**src/rtl/rr_grant_ctrl.sv**
```systemverilog
// rr_grant_ctrl: takes one arbiter winner at a time, holds a one-hot grant until done,
// the requester drops its line, or the hold timer expires; one idle bubble between grants.
module rr_grant_ctrl #(
  parameter int TIMEOUT_CYC = 16
) (
  input  logic       clk,
  input  logic       rst,
  input  logic [1:0] Next_priority,
  input  logic       Data_Valid,
  input  logic [3:0] Req_bus,
  input  logic       Done,
  output logic       Arb_ack,
  output logic [3:0] Grant,
  output logic [1:0] Grant_idx,
  output logic       Grant_valid,
  output logic       Timeout
);
  typedef enum logic [1:0] {IDLE, GRANT, RELEASE} state_t;
  state_t     r_state;
  logic [7:0] r_cnt;
  logic       w_drop, w_to, w_exit;
  always_comb begin
    w_drop = !Req_bus[Grant_idx];
    w_to   = r_cnt == 8'(TIMEOUT_CYC - 1);
    w_exit = Done || w_drop || w_to;
  end
  always_ff @(posedge clk) begin
    if (!rst) begin
      r_state     <= IDLE;
      r_cnt       <= 8'd0;
      Grant       <= 4'b0000;
      Grant_idx   <= 2'b00;
      Grant_valid <= 1'b0;
      Arb_ack     <= 1'b0;
      Timeout     <= 1'b0;
    end else begin
      Arb_ack <= 1'b0;
      Timeout <= 1'b0;
      case (r_state)
        IDLE: if (Data_Valid) begin
          r_state     <= GRANT;
          Grant_idx   <= Next_priority;
          Grant       <= 4'b0001 << Next_priority;
          Grant_valid <= 1'b1;
          Arb_ack     <= 1'b1;
          r_cnt       <= 8'd0;
        end
        GRANT: if (w_exit) begin
          r_state     <= RELEASE;
          Grant       <= 4'b0000;
          Grant_valid <= 1'b0;
          r_cnt       <= 8'd0;
          // done and drop outrank the timer, so only a pure expiry pulses Timeout
          Timeout     <= !Done && !w_drop;
        end else begin
          r_cnt <= r_cnt + 8'd1;
        end
        default: r_state <= IDLE;
      endcase
    end
  end
endmodule

```
**config.mk**
```make
export PLATFORM = asap7
export DESIGN_NAME = rr_grant_ctrl
export DESIGN_NICKNAME = d
export VERILOG_FILES = /design/src/rtl/rr_grant_ctrl.sv
export SDC_FILE = /design/constraint.sdc
export NUM_CORES = 1
export LEC_CHECK = 0
export BUFFER_PORTS_ARGS = -buffer_cell BUFx2_ASAP7_75t_R
export CAP_MARGIN = 20
export CORE_MARGIN = 3
export CORE_UTILIZATION = 55
export CORNER = BC
export DETAILED_ROUTE_END_ITERATION = 12
export PLACE_DENSITY = 0.89
export SLEW_MARGIN = 10
export SYNTH_ARGS = -nofsm -noshare
export SYNTH_HDL_FRONTEND = slang
export SYNTH_SLANG_ARGS = --single-unit
```
**constraint.sdc**
```tcl
# times in ps, capacitances in fF
create_clock -name clk -period 380 [get_ports clk]
set_input_delay 19 -clock clk [delete_from_list [all_inputs] [get_ports clk]]
set_output_delay 19 -clock clk [all_outputs]
set_load 1 [all_outputs]
```
Word-level counts from Yosys, hierarchy flattened
Index checks and enable logic that the tools add are counted.
- register bits after elaboration: 19
- input bits: 10
- word-level logic and storage cells: 42
- add/subtract/negate cells: 1
- magnitude comparators: 1
- eq/ne operators: 4
- shift-type cells: 1
- multiplexer cells: 15
- reductions and logical operators: 13
- operators by type and width (cell ; count):
    $mux W8 ; 2
    $pmux W8 S2 ; 1
    $add A8 B1 Y8 const B ; 1
    $eq A8 B4 Y1 const B ; 1
    $mux W4 ; 2
    $pmux W4 S2 ; 1
    $reduce_and A2 Y1 ; 4
    $reduce_and A3 Y1 ; 2
    $mux W1 ; 4
    $mux W2 ; 2
    $ne A2 B2 Y1 const B ; 2
    $pmux W2 S2 ; 1
    $shl A1 B2 Y4 const A ; 1
    $lt A2 B3 Y1 const B ; 1
    $bmux W1 S2 ; 1
    $eq A2 B1 Y1 const B ; 1
    $logic_not A1 Y1 ; 2
    $logic_not A2 Y1 ; 1
    $logic_or A1 B1 Y1 ; 2
    $pmux W1 S2 ; 1
    $reduce_bool A2 Y1 ; 1
    $logic_and A1 B1 Y1 ; 1

Longest topological paths before layout
Gate-level depths: netlist of the first run.
- depth after elaboration: 7
- mapped depth: 6
- depth with buffers taken out: 5

Worst setup path before layout of the first run
No wires, ideal clock.
- kind: reg-to-reg
- from: register r_cnt[0]
- to: register r_cnt[7]
- library setup time: 15.0 ps
- data arrival time: 163.7 ps
- data required time: 365.0 ps
- setup slack: 201.3 ps
- cell stages (with the launch flop): 5
- period minus slack after synthesis: 178.7 ps
- cell sequence: DFFHQNx1 > OR4x2 > OR5x1 > XOR2x2 > AND2x2
- word-level cells in the longest chain between the ends: 4
- elaborated cells on any way between the ends: 5
- classes of those cells: 1 x add/sub; 1 x eq/ne; 2 x mux; 1 x reduce/logical
- ends and longest elaborated chain (what ; RTL line ; source):
    from (decl) ; 20 ; logic [7:0] r_cnt;
    from (signal assigned) ; 56 ; r_cnt <= r_cnt + 8'd1;
    parallel branches: the longest is 2 deep, another holds $add A8 B1 Y8 ; n/a ;
    $mux W8 (*) ; 48 ; GRANT: if (w_exit) begin
    $pmux W8 S2 (*) ; 39 ; case (r_state)
Every way passes the cells marked *.
A chain may end at the register's enable or synchronous reset.

Worst setup path in the final report of the first run
- from: register r_cnt[0]
- to: register r_cnt[3]
The elaborated chain is that of the path after synthesis.

==> results of run 1 <==
[metrics by stage]
step,power (mW),utilization (%)
CTS,0.143,72.4
finish,0.143,72.4
global placement,0.108,71.0
detailed placement,0.109,71.0
floorplan,0.104,-
global route,0.147,72.4
[critical path, stage by stage (launching register included)]
cell and delay [ps]:
DFFHQNx1 52, OR4x2 44, INVx2 10, NAND2x2 12, AO32x2 35, OA211x2 29
[how the worst max path moves through the flow]
stage / endpoint / start / slack, ps / cells past startpoint
finish: r_cnt[3]$_SDFFE_PN0P_ / r_cnt[0]$_SDFFE_PN0P_ / 198 / 5
detailed placement: r_cnt[3]$_SDFFE_PN0P_ / r_cnt[0]$_SDFFE_PN0P_ / 194 / 5
global route: r_cnt[3]$_SDFFE_PN0P_ / r_cnt[0]$_SDFFE_PN0P_ / 192 / 5
global placement: r_cnt[3]$_SDFFE_PN0P_ / r_cnt[0]$_SDFFE_PN0P_ / 197 / 5
CTS: r_cnt[7]$_SDFFE_PN0P_ / r_cnt[0]$_SDFFE_PN0P_ / 199 / 4
floorplan: r_cnt[7]$_SDFFE_PN0P_ / r_cnt[0]$_SDFFE_PN0P_ / 201 / 4
[cells in the mapped netlist, drive strengths merged]
cell / count / area share [%]
DFFHQN: 19 / 44
AO22: 1 / 1.1
AND2: 8 / 5.5
AND3: 9 / 6.2
OA21: 5 / 4.0
AO32: 6 / 5.6
OAI21: 3 / 2.8
NOR2: 2 / 1.4
AO21: 4 / 2.8
BUF: 4 / 2.9
AND4: 5 / 4.1
INV: 14 / 5.2
XOR2: 1 / 1.3
OA211: 3 / 2.8
OR4: 3 / 2.5
OR3: 2 / 1.4
OR5: 1 / 0.92
NAND2: 8 / 6.0
[where the power goes]
group / internal (mW) / leakage (nW) / switching [mW] / total, mW
Sequential: 0.0788 / 3.11 / 0.00190 / 0.0807
Combinational: 0.0116 / 5.59 / 0.0133 / 0.0249
Clock: 0.0141 / 0.174 / 0.0229 / 0.0370
Total: 0.105 / 8.87 / 0.0381 / 0.143
[flip-flops by register name, indices dropped and copies added (netlist names)]
signal / flops
Grant_idx: 2
r_state: 2
Grant_valid: 1
r_cnt: 8
Arb_ack: 1
Grant: 4
Timeout: 1
[area by class of cell]
| cell class | count | area (um2) |
|---|---|---|
| Fill cell | 111 | 5.66 |
| Multi-Input combinational cell | 61 | 6.14 |
| Timing Repair Buffer | 18 | 1.31 |
| Tap cell | 32 | 0.933 |
| Inverter | 14 | 0.656 |
| Clock buffer | 4 | 0.292 |
| Sequential cell | 19 | 5.54 |
[cells by family after synthesis]
kind of cell / after synthesis / share of synthesized area (%)
AND/OR/NAND/NOR: 38 / 28.0
AO/OA/AOI/OAI: 22 / 19.1
flip-flops: 19 / 43.6
buffers and inverters: 18 / 8.04
XOR/XNOR: 1 / 1.26
[per-layer routing]
metal	global-route usage (%)	vias to the layer above	wire length, um
M7	0	-	0
M6	0	0	0
M5	1.24	0	15
M4	1.69	21	37
M3	4.95	69	112
M2	5.69	468	84
M1	-	379	-
==> metrics.txt, run 1 <==
flop-to-flop setup slack=roughly 200 ps; RSZ-0062 raised after global routing=no; Slew HR=about 77%; crit path kind=flop to flop; hold path cells=2; die extent in y=~11 um; hold-fix buffer count after cts=0; Initial Utilization=around 62%; number of global-route vias before repair=approximately 880; r2r worst-path depth=5; largest net degree at the start of global routing=16; port bufs=18; total core area=between 20 and 25 um2; DRT Wirelength=roughly 250 um; I/O pin cnt=19; Post-Place Cells=about 140; Final Hold Fails=0; syn avg cell area=~0.13 um2; die area=between 100 and 150 um2; TritonCTS clock tree=done; post-cts repair resize count=0; cts bufs inserted=3; Post-CTS Setup Inserts=0; final std cells w/o fill=148; Final #Nets=approximately 130; routed len/inst=1.68 um; number of remaining DRC errors=0; global-route wire length before repair=slightly above 400 um; pwr/cell area=approximately 9600 nW/um2; P&R area growth vs syn=17.1%; Max Slew Vio Count=0; Req. time, crit path=415 ps; CP endpoint kind=flop; status=complete, no violations; Fmax=5490 MHz; drt first pass iters=4; Synth Net Count=108; Hold Crit Class=primary input to flop; Area after DPL=14.6 um2; worst clock skew=about 2.2 ps; Clock Latency Late Sink=around 34 ps; DR vias=about 940; antenna cells=0; Clock Tree Buf Depth=2; GRT Util Overall=between 2 and 3%; R2R Path Start=r_cnt[0]$_SDFFE_PN0P_; Tcrit/Tclk final=a little under half; final setup vio count=0; Max-Cap Viols=0; Yosys reg bits=19; Period minus WS final=roughly 180 ps; Post-DRT Antenna Nets=0; worst-path maximum fanout=8; H-tree Lvls=1; Overflow after GRT=0; GP Congestion=0.473; pre-CTS setup slack=~190 ps; Post-Synthesis Cells=98; hpwl dp=slightly above 200 um; yosys warns=1; VDD IR max=between 3 and 4 mV; R2R Path End=r_cnt[3]$_SDFFE_PN0P_; CTS root buf=BUFx2; post-synthesis instance area=between 10 and 15 um2; Slew @ Worst Pin=slightly above 70 ps; Reg clk slew, reported paths=23 ps; leakage=between 8 and 9 nW; Design Area, Final=roughly 15 um2; register area share after synthesis=a little over two fifths; final worst setup slack=around 200 ps; # rows=16; # clock sinks=19; synth unique cells=24; initial DRC count=14; Data arrival, critical path=about 220 ps; vias per std cell=6.33; layout cell share with drive strength beyond 1=between 40% and 50%; commonest non-fill, non-tap cell in the layout=BUFx2; setup TNS=0 ps; Die Wd=between 10 and 15 um; Min Hold Slack=between 5 and 6 ps; HP Start=rst; Hold Path End=Grant[3]$_SDFFE_PN0P_; crit start category=flop; commonest non-fill, non-tap cells in the layout=BUFx2 (22), DFFHQNx1 (19), INVx1 (11)
(Power assumes the default switching activity.)
==> run 2, diff against run 1 <==
CORE_UTILIZATION = 49   (was 55)
PLACE_DENSITY = 0.85   (was 0.89)
clock period = 156 ps   (was 380 ps; I/O delays follow)
==> run 2 against run 1 <==
Critical endpoint unchanged. First-iteration DRC count down 36%. Flip-flop and latch count unchanged. Critical path depth unchanged. Cell count up 14%. Clock power up 140%. Cell area up 12%. Clock-buffer cell count unchanged. The run now ends with negative setup slack unresolved. Register-to-register slack worse by 200 ps. Core utilization down 0.27 points. Non-clock buffer count up 18. Maximum frequency up 14%. Routed wire length up 5.2%.
==> metrics.txt, run 2 (synthesis gave the netlist of run 1 again) <==
I/O pin cnt=19 (unchanged); # fillers=112 (+0.90%); initial DRC count=9 (-5); H-tree Lvls=1 (unchanged); number of global-route vias before repair=915 (+4.6%); DRT Wirelength=262 um (+5.2%); FF/Latch Area=5.55 um2 (+0.26%); Final #Nets=145 (+14%); final worst setup slack=-4.22 ps (-202 ps); DR WL M3=116 um (+3.6%); Req. time, crit path=190 ps (-226 ps); area of the multi-input gates=6.20 um2 (+0.95%); Overflow after GRT=0 (unchanged); Reg clk slew, reported paths=23 ps (about the same); M2 WL=105 um (+25%); TritonCTS clock tree=done; worst clock skew=2.41 ps (+0.165 ps); RSZ-0062 raised after global routing=yes; crit start category=flop; leakage=11.0 nW (+24%); Final Hold Fails=0 (unchanged); Period minus WS final=160 ps (-22.1 ps); commonest non-fill, non-tap cells in the layout=BUFx2 (22), DFFHQNx1 (18), BUFx3 (17); die area=123 um2 (+5.3%); antenna cells=0 (unchanged); crit path kind=flop to flop; hold path cells=3 (+1); final std cells w/o fill=168 (+14%); Min Hold Slack=2.39 ps (-3.55 ps); P&R area growth vs syn=31.0%; r2r worst-path depth=5 (unchanged); Largest regs=r_cnt x8, Grant x4; R2R Path Start=Grant_idx[0]$_SDFFE_PN0P_; DR vias=987 (+5.3%); max FFs per register=8 (unchanged); M4 WL post-DR=27 um (-27%); # rows=17 (+1); final setup vio count=9 (+9); GP Congestion=0.454 (-4.0%); CTS root buf=BUFx2; VDD IR max=7.53 mV (+120%); Post-Place Cells=160 (+11%); die extent in y=11.1 um (+2.6%); total core area=23.1 um2 (+12%); # clock sinks=19 (unchanged); Slew @ Worst Pin=50.7 ps (-22.1 ps); Tcrit/Tclk final=103% (+55 points); Data arrival, critical path=194 ps (-24 ps); Max Slew Vio Count=0 (unchanged); critical path launch point=Grant_idx[0]$_SDFFE_PN0P_; port bufs=18 (unchanged); worst-path maximum fanout=4 (-4); pwr/cell area=21800 nW/um2 (+130%); post-layout util=72.2% (-0.27 points); HP Start=rst; Clock Latency Late Sink=33 ps (about the same); flop-to-flop setup slack=-4 ps (-202 ps); global-route wire length before repair=403 um (-0.74%); hold-fix buffer count after cts=0 (unchanged); failing checks=negative setup slack; number of remaining DRC errors=0 (unchanged); hpwl dp=210 um (+3.2%); Fmax=6240 MHz (+14%); R2R Path End=r_cnt[3]$_SDFFE_PN0P_; drt first pass iters=3 (-1); Initial Utilization=55.1% (-6.8 points); Hold Crit Class=primary input to flop; Top reg by flops=r_cnt; Post-DRT Antenna Nets=0 (unchanged); Die Wd=11.1 um (+2.6%); vias per std cell=5.88 (-7.2%); layout cell share with drive strength beyond 1=49.3% (+8.7 points); GRT Util Overall=2.59% (-0.18 points); Slew HR=84.2% (+6.9 points); Max-Cap Viols=0 (unchanged); routed len/inst=1.56 um (-7.3%); largest net degree at the start of global routing=11 (-5); Hold Path End=Grant[0]$_SDFFE_PN0P_; cts bufs inserted=3 (unchanged); Clock Tree Buf Depth=2 (unchanged); CP endpoint kind=flop; commonest non-fill, non-tap cell in the layout=BUFx2; status=complete, but fails checks
run 2: cell types whose count changed in the layout (fill, tap and decap cells not counted), sizes merged:
| cell | change |
|---|---|
| BUF | +18 |
run 2: area by class of cell:
class | instances | area share, %
flip-flops and latches | 19 | 33.4
repair buffers | 36 | 17.7
well taps | 34 | 5.96
inverters | 14 | 3.94
multi-input cells | 61 | 37.2
clock buffers | 4 | 1.75
run 2: timing repair:
item	in CTS	in global routing
hold endpoints to repair	0	0
gates resized for setup	1	1
setup endpoints to repair	15	12
setup buffers	3	1
pin swaps	3	4
run 2: metrics by stage:
step	total power [mW]	area, um2	setup TNS, ps	worst slack (ps)
CTS	0.364	16.5	-26.3	-5.34
finish	0.363	16.6	-24.1	-4.22
global placement	0.275	15.9	-154	-21.0
detailed placement	0.276	15.9	-176	-22.2
floorplan	0.253	12.7	-62.9	-21.2
global route	0.372	16.6	-53.8	-6.85
run 2: per-layer routing:
| metal | share of wire [%] | GRT usage, % |
|---|---|---|
| M2 | 40 | 5.12 |
| M3 | 44 | 4.92 |
| M4 | 10 | 1.46 |
| M5 | 5.0 | 1.15 |
| M6 | 0 | 0 |
| M7 | 0 | 0 |
run 2: how the worst max path moves through the flow:
stage | to | slack (ps) | cells past startpoint
floorplan | r_cnt[3]$_SDFFE_PN0P_ | -21 | 5
global placement | r_cnt[7]$_SDFFE_PN0P_ | -21 | 4
detailed placement | r_cnt[7]$_SDFFE_PN0P_ | -22 | 4
CTS | r_cnt[7]$_SDFFE_PN0P_ | -5 | 4
global route | r_cnt[3]$_SDFFE_PN0P_ | -7 | 5
finish | r_cnt[3]$_SDFFE_PN0P_ | -4 | 5
run 2: report_power, final:
group | internal [mW] | switching [mW]
combinational | 0.0407 | 0.0361
clock | 0.0343 | 0.0560
sequential | 0.192 | 0.00399
run 2: worst max-delay path, cell delays in order (launching register included):
cell,delay (ps)
DFFHQNx1,45
AND2x2,20
AO21x1,16
AO22x2,20
AO32x2,30
OA211x2,28
==> run 3, diff against run 2 <==
CORE_UTILIZATION = 44   (was 49)
PLACE_DENSITY = 0.79   (was 0.85)
==> run 3 against run 2 <==
The flow still finishes with violations (negative setup slack). Cell area grew 3.9%. Setup slack gained 1.2 ps. Core utilization shrank 9.1 points. Sequential power is essentially flat. Flip-flop and latch count is the same. Die area grew 5.2%. Via count grew 5.0%. Register-to-register slack is essentially flat. Clock-buffer cell count is the same. Largest power group unchanged.
==> metrics.txt, run 3 (synthesis gave the netlist of run 1 again) <==
status=complete, but fails checks; failing checks=negative setup slack; die extent in y=11.4 um (+2.5%); Post-DRT Antenna Nets=0 (unchanged); Tcrit/Tclk final=102% (-0.78 points); Max Slew Vio Count=0 (unchanged); Hold Crit Class=primary input to flop; worst-path maximum fanout=6 (+2); RSZ-0062 raised after global routing=yes; largest net degree at the start of global routing=11 (unchanged); number of global-route vias before repair=979 (+7.0%); total power=0.372 mW (+2.4%); leakage=11.6 nW (+5.5%); Reg clk slew, reported paths=23 ps (about the same); Critical Path Slowest Stage Cell=DFFHQNx1; initial DRC count=2 (-7); Overflow after GRT=0 (unchanged); CP endpoint kind=flop; Clock Tree Buf Depth=2 (unchanged); Max-Cap Viols=0 (unchanged); I/O pin cnt=19 (unchanged); total core area=27.4 um2 (+19%); number of remaining DRC errors=0 (unchanged); hpwl dp=221 um (+4.9%); final worst setup slack=-3.00 ps (+1.22 ps); # clock sinks=19 (unchanged); Slew @ Worst Pin=50.3 ps (-0.366 ps); DR vias=1036 (+5.0%); TritonCTS clock tree=done; commonest non-fill, non-tap cell in the layout=BUFx2; max FFs per register=8 (unchanged); port bufs=18 (unchanged); drt first pass iters=2 (-1); final setup vio count=8 (-1); Worst path max stage delay=46 ps (about the same); Die Wd=11.4 um (+2.5%); Req. time, crit path=182 ps (-7 ps); crit path kind=flop to flop; cts bufs inserted=3 (unchanged); Initial Utilization=46.3% (-8.8 points); Slew HR=84.3% (+0.11 points); pwr/cell area=21500 nW/um2 (-1.5%); cell family with most CP delay=compound AO/OA/AOI/OAI gates; Final Hold Fails=0 (unchanged); layout cell share with drive strength beyond 1=51.8% (+2.5 points); crit start category=flop; routed len/inst=1.56 um (+0.35%); commonest non-fill, non-tap cells in the layout=BUFx2 (23), BUFx3 (20), DFFHQNx1 (19); Largest regs=r_cnt x8, Grant x4; global-route wire length before repair=428 um (+6.2%); worst clock skew=2.19 ps (-0.222 ps); Final #Nets=150 (+3.4%); GRT Util Overall=2.62% (+0.033 points); crit path cell chain=AND2x2 > AO21x1 > AO22x2 > AO32x2 > BUFx6f > AND3x1; Period minus WS final=159 ps (-1.22 ps); VDD IR max=12.4 mV (+65%); antenna cells=0 (unchanged); Clock Latency Late Sink=33 ps (about the same); DRT Wirelength=277 um (+5.7%); Fmax=6290 MHz (+0.76%); CTS root buf=BUFx2; P&R area growth vs syn=36.2%; vias per std cell=5.85 (-0.37%); WP buf/inv=1 (+1); H-tree Lvls=1 (unchanged); # rows=19 (+2); GP Congestion=0.454 (about the same); post-layout util=63.1% (-9.1 points); Top reg by flops=r_cnt; die area=129 um2 (+5.2%); Data arrival, critical path=185 ps (-8 ps)
run 3: worst register-to-register path: cells and delay by family, from the launching register on:
kind	cells	stage delay (ps)
simple gates	2	36
buf+inv	1	15
flops	1	46
compound gates	3	55
run 3: power breakdown:
group | leakage [nW] | total [mW] | internal [mW] | switching, mW
combinational | 8.32 | 0.0854 | 0.0472 | 0.0382
clock | 0.174 | 0.0904 | 0.0343 | 0.0561
sequential | 3.11 | 0.196 | 0.192 | 0.00395
run 3: final cells by class:
class | count | area (um2)
Multi-Input combinational cell | 61 | 6.25
Clock buffer | 4 | 0.292
Inverter | 14 | 0.671
Sequential cell | 19 | 5.54
Tap cell | 38 | 1.11
Fill cell | 150 | 10.1
Timing Repair Buffer | 41 | 3.43
run 3: worst paths after layout:
check | start | depth (start not counted) | slack [ps] | endpoint
worst min-delay path | rst | 2 | 2 | Grant_idx[0]$_SDFFE_PN0P_
worst max-delay path | Grant_idx[0]$_SDFFE_PN0P_ | 6 | -3 | r_cnt[4]$_SDFFE_PN0P_
worst max register to register | Grant_idx[0]$_SDFFE_PN0P_ | 6 | -3 | r_cnt[4]$_SDFFE_PN0P_
worst min register to register | r_cnt[6]$_SDFFE_PN0P_ | 2 | 49 | r_cnt[6]$_SDFFE_PN0P_
run 3: timing repair:
action	in CTS	in global routing
pin swaps	5	4
hold buffers	1	0
setup buffers	1	2
endpoints found under the setup margin	6	13
resized for setup	2	3
gates cloned	0	0
hold endpoints to repair	6	0
run 3: metal layers:
layer,up-vias,part of all wire [%],track usage (%),wire [um]
M7,-,0,0,0
M6,0,0,0,0
M5,2,10,2.26,29
M4,21,7.9,0.726,22
M3,61,48,5.08,134
M2,527,33,4.79,92
M1,425,-,-,-
run 3: per-stage QoR:
| stage | instances | TNS [ps] | hold slack [ps] | area [um2] | worst slack (ps) |
|---|---|---|---|---|---|
| 2_1_floorplan | 98 | -62.9 | 25.7 | 12.7 | -21.2 |
| 3_3_place_gp | 169 | -34.5 | 32.9 | 16.5 | -7.25 |
| 3_5_place_dp | 169 | -46.5 | 33.5 | 16.5 | -9.06 |
| 4_1_cts | 175 | -14.0 | 1.10 | 17.0 | -2.99 |
| 5_1_grt | 177 | -66.8 | 0.593 | 17.3 | -7.75 |
| 6_report | 177 | -15.3 | 2.26 | 17.3 | -3.00 |
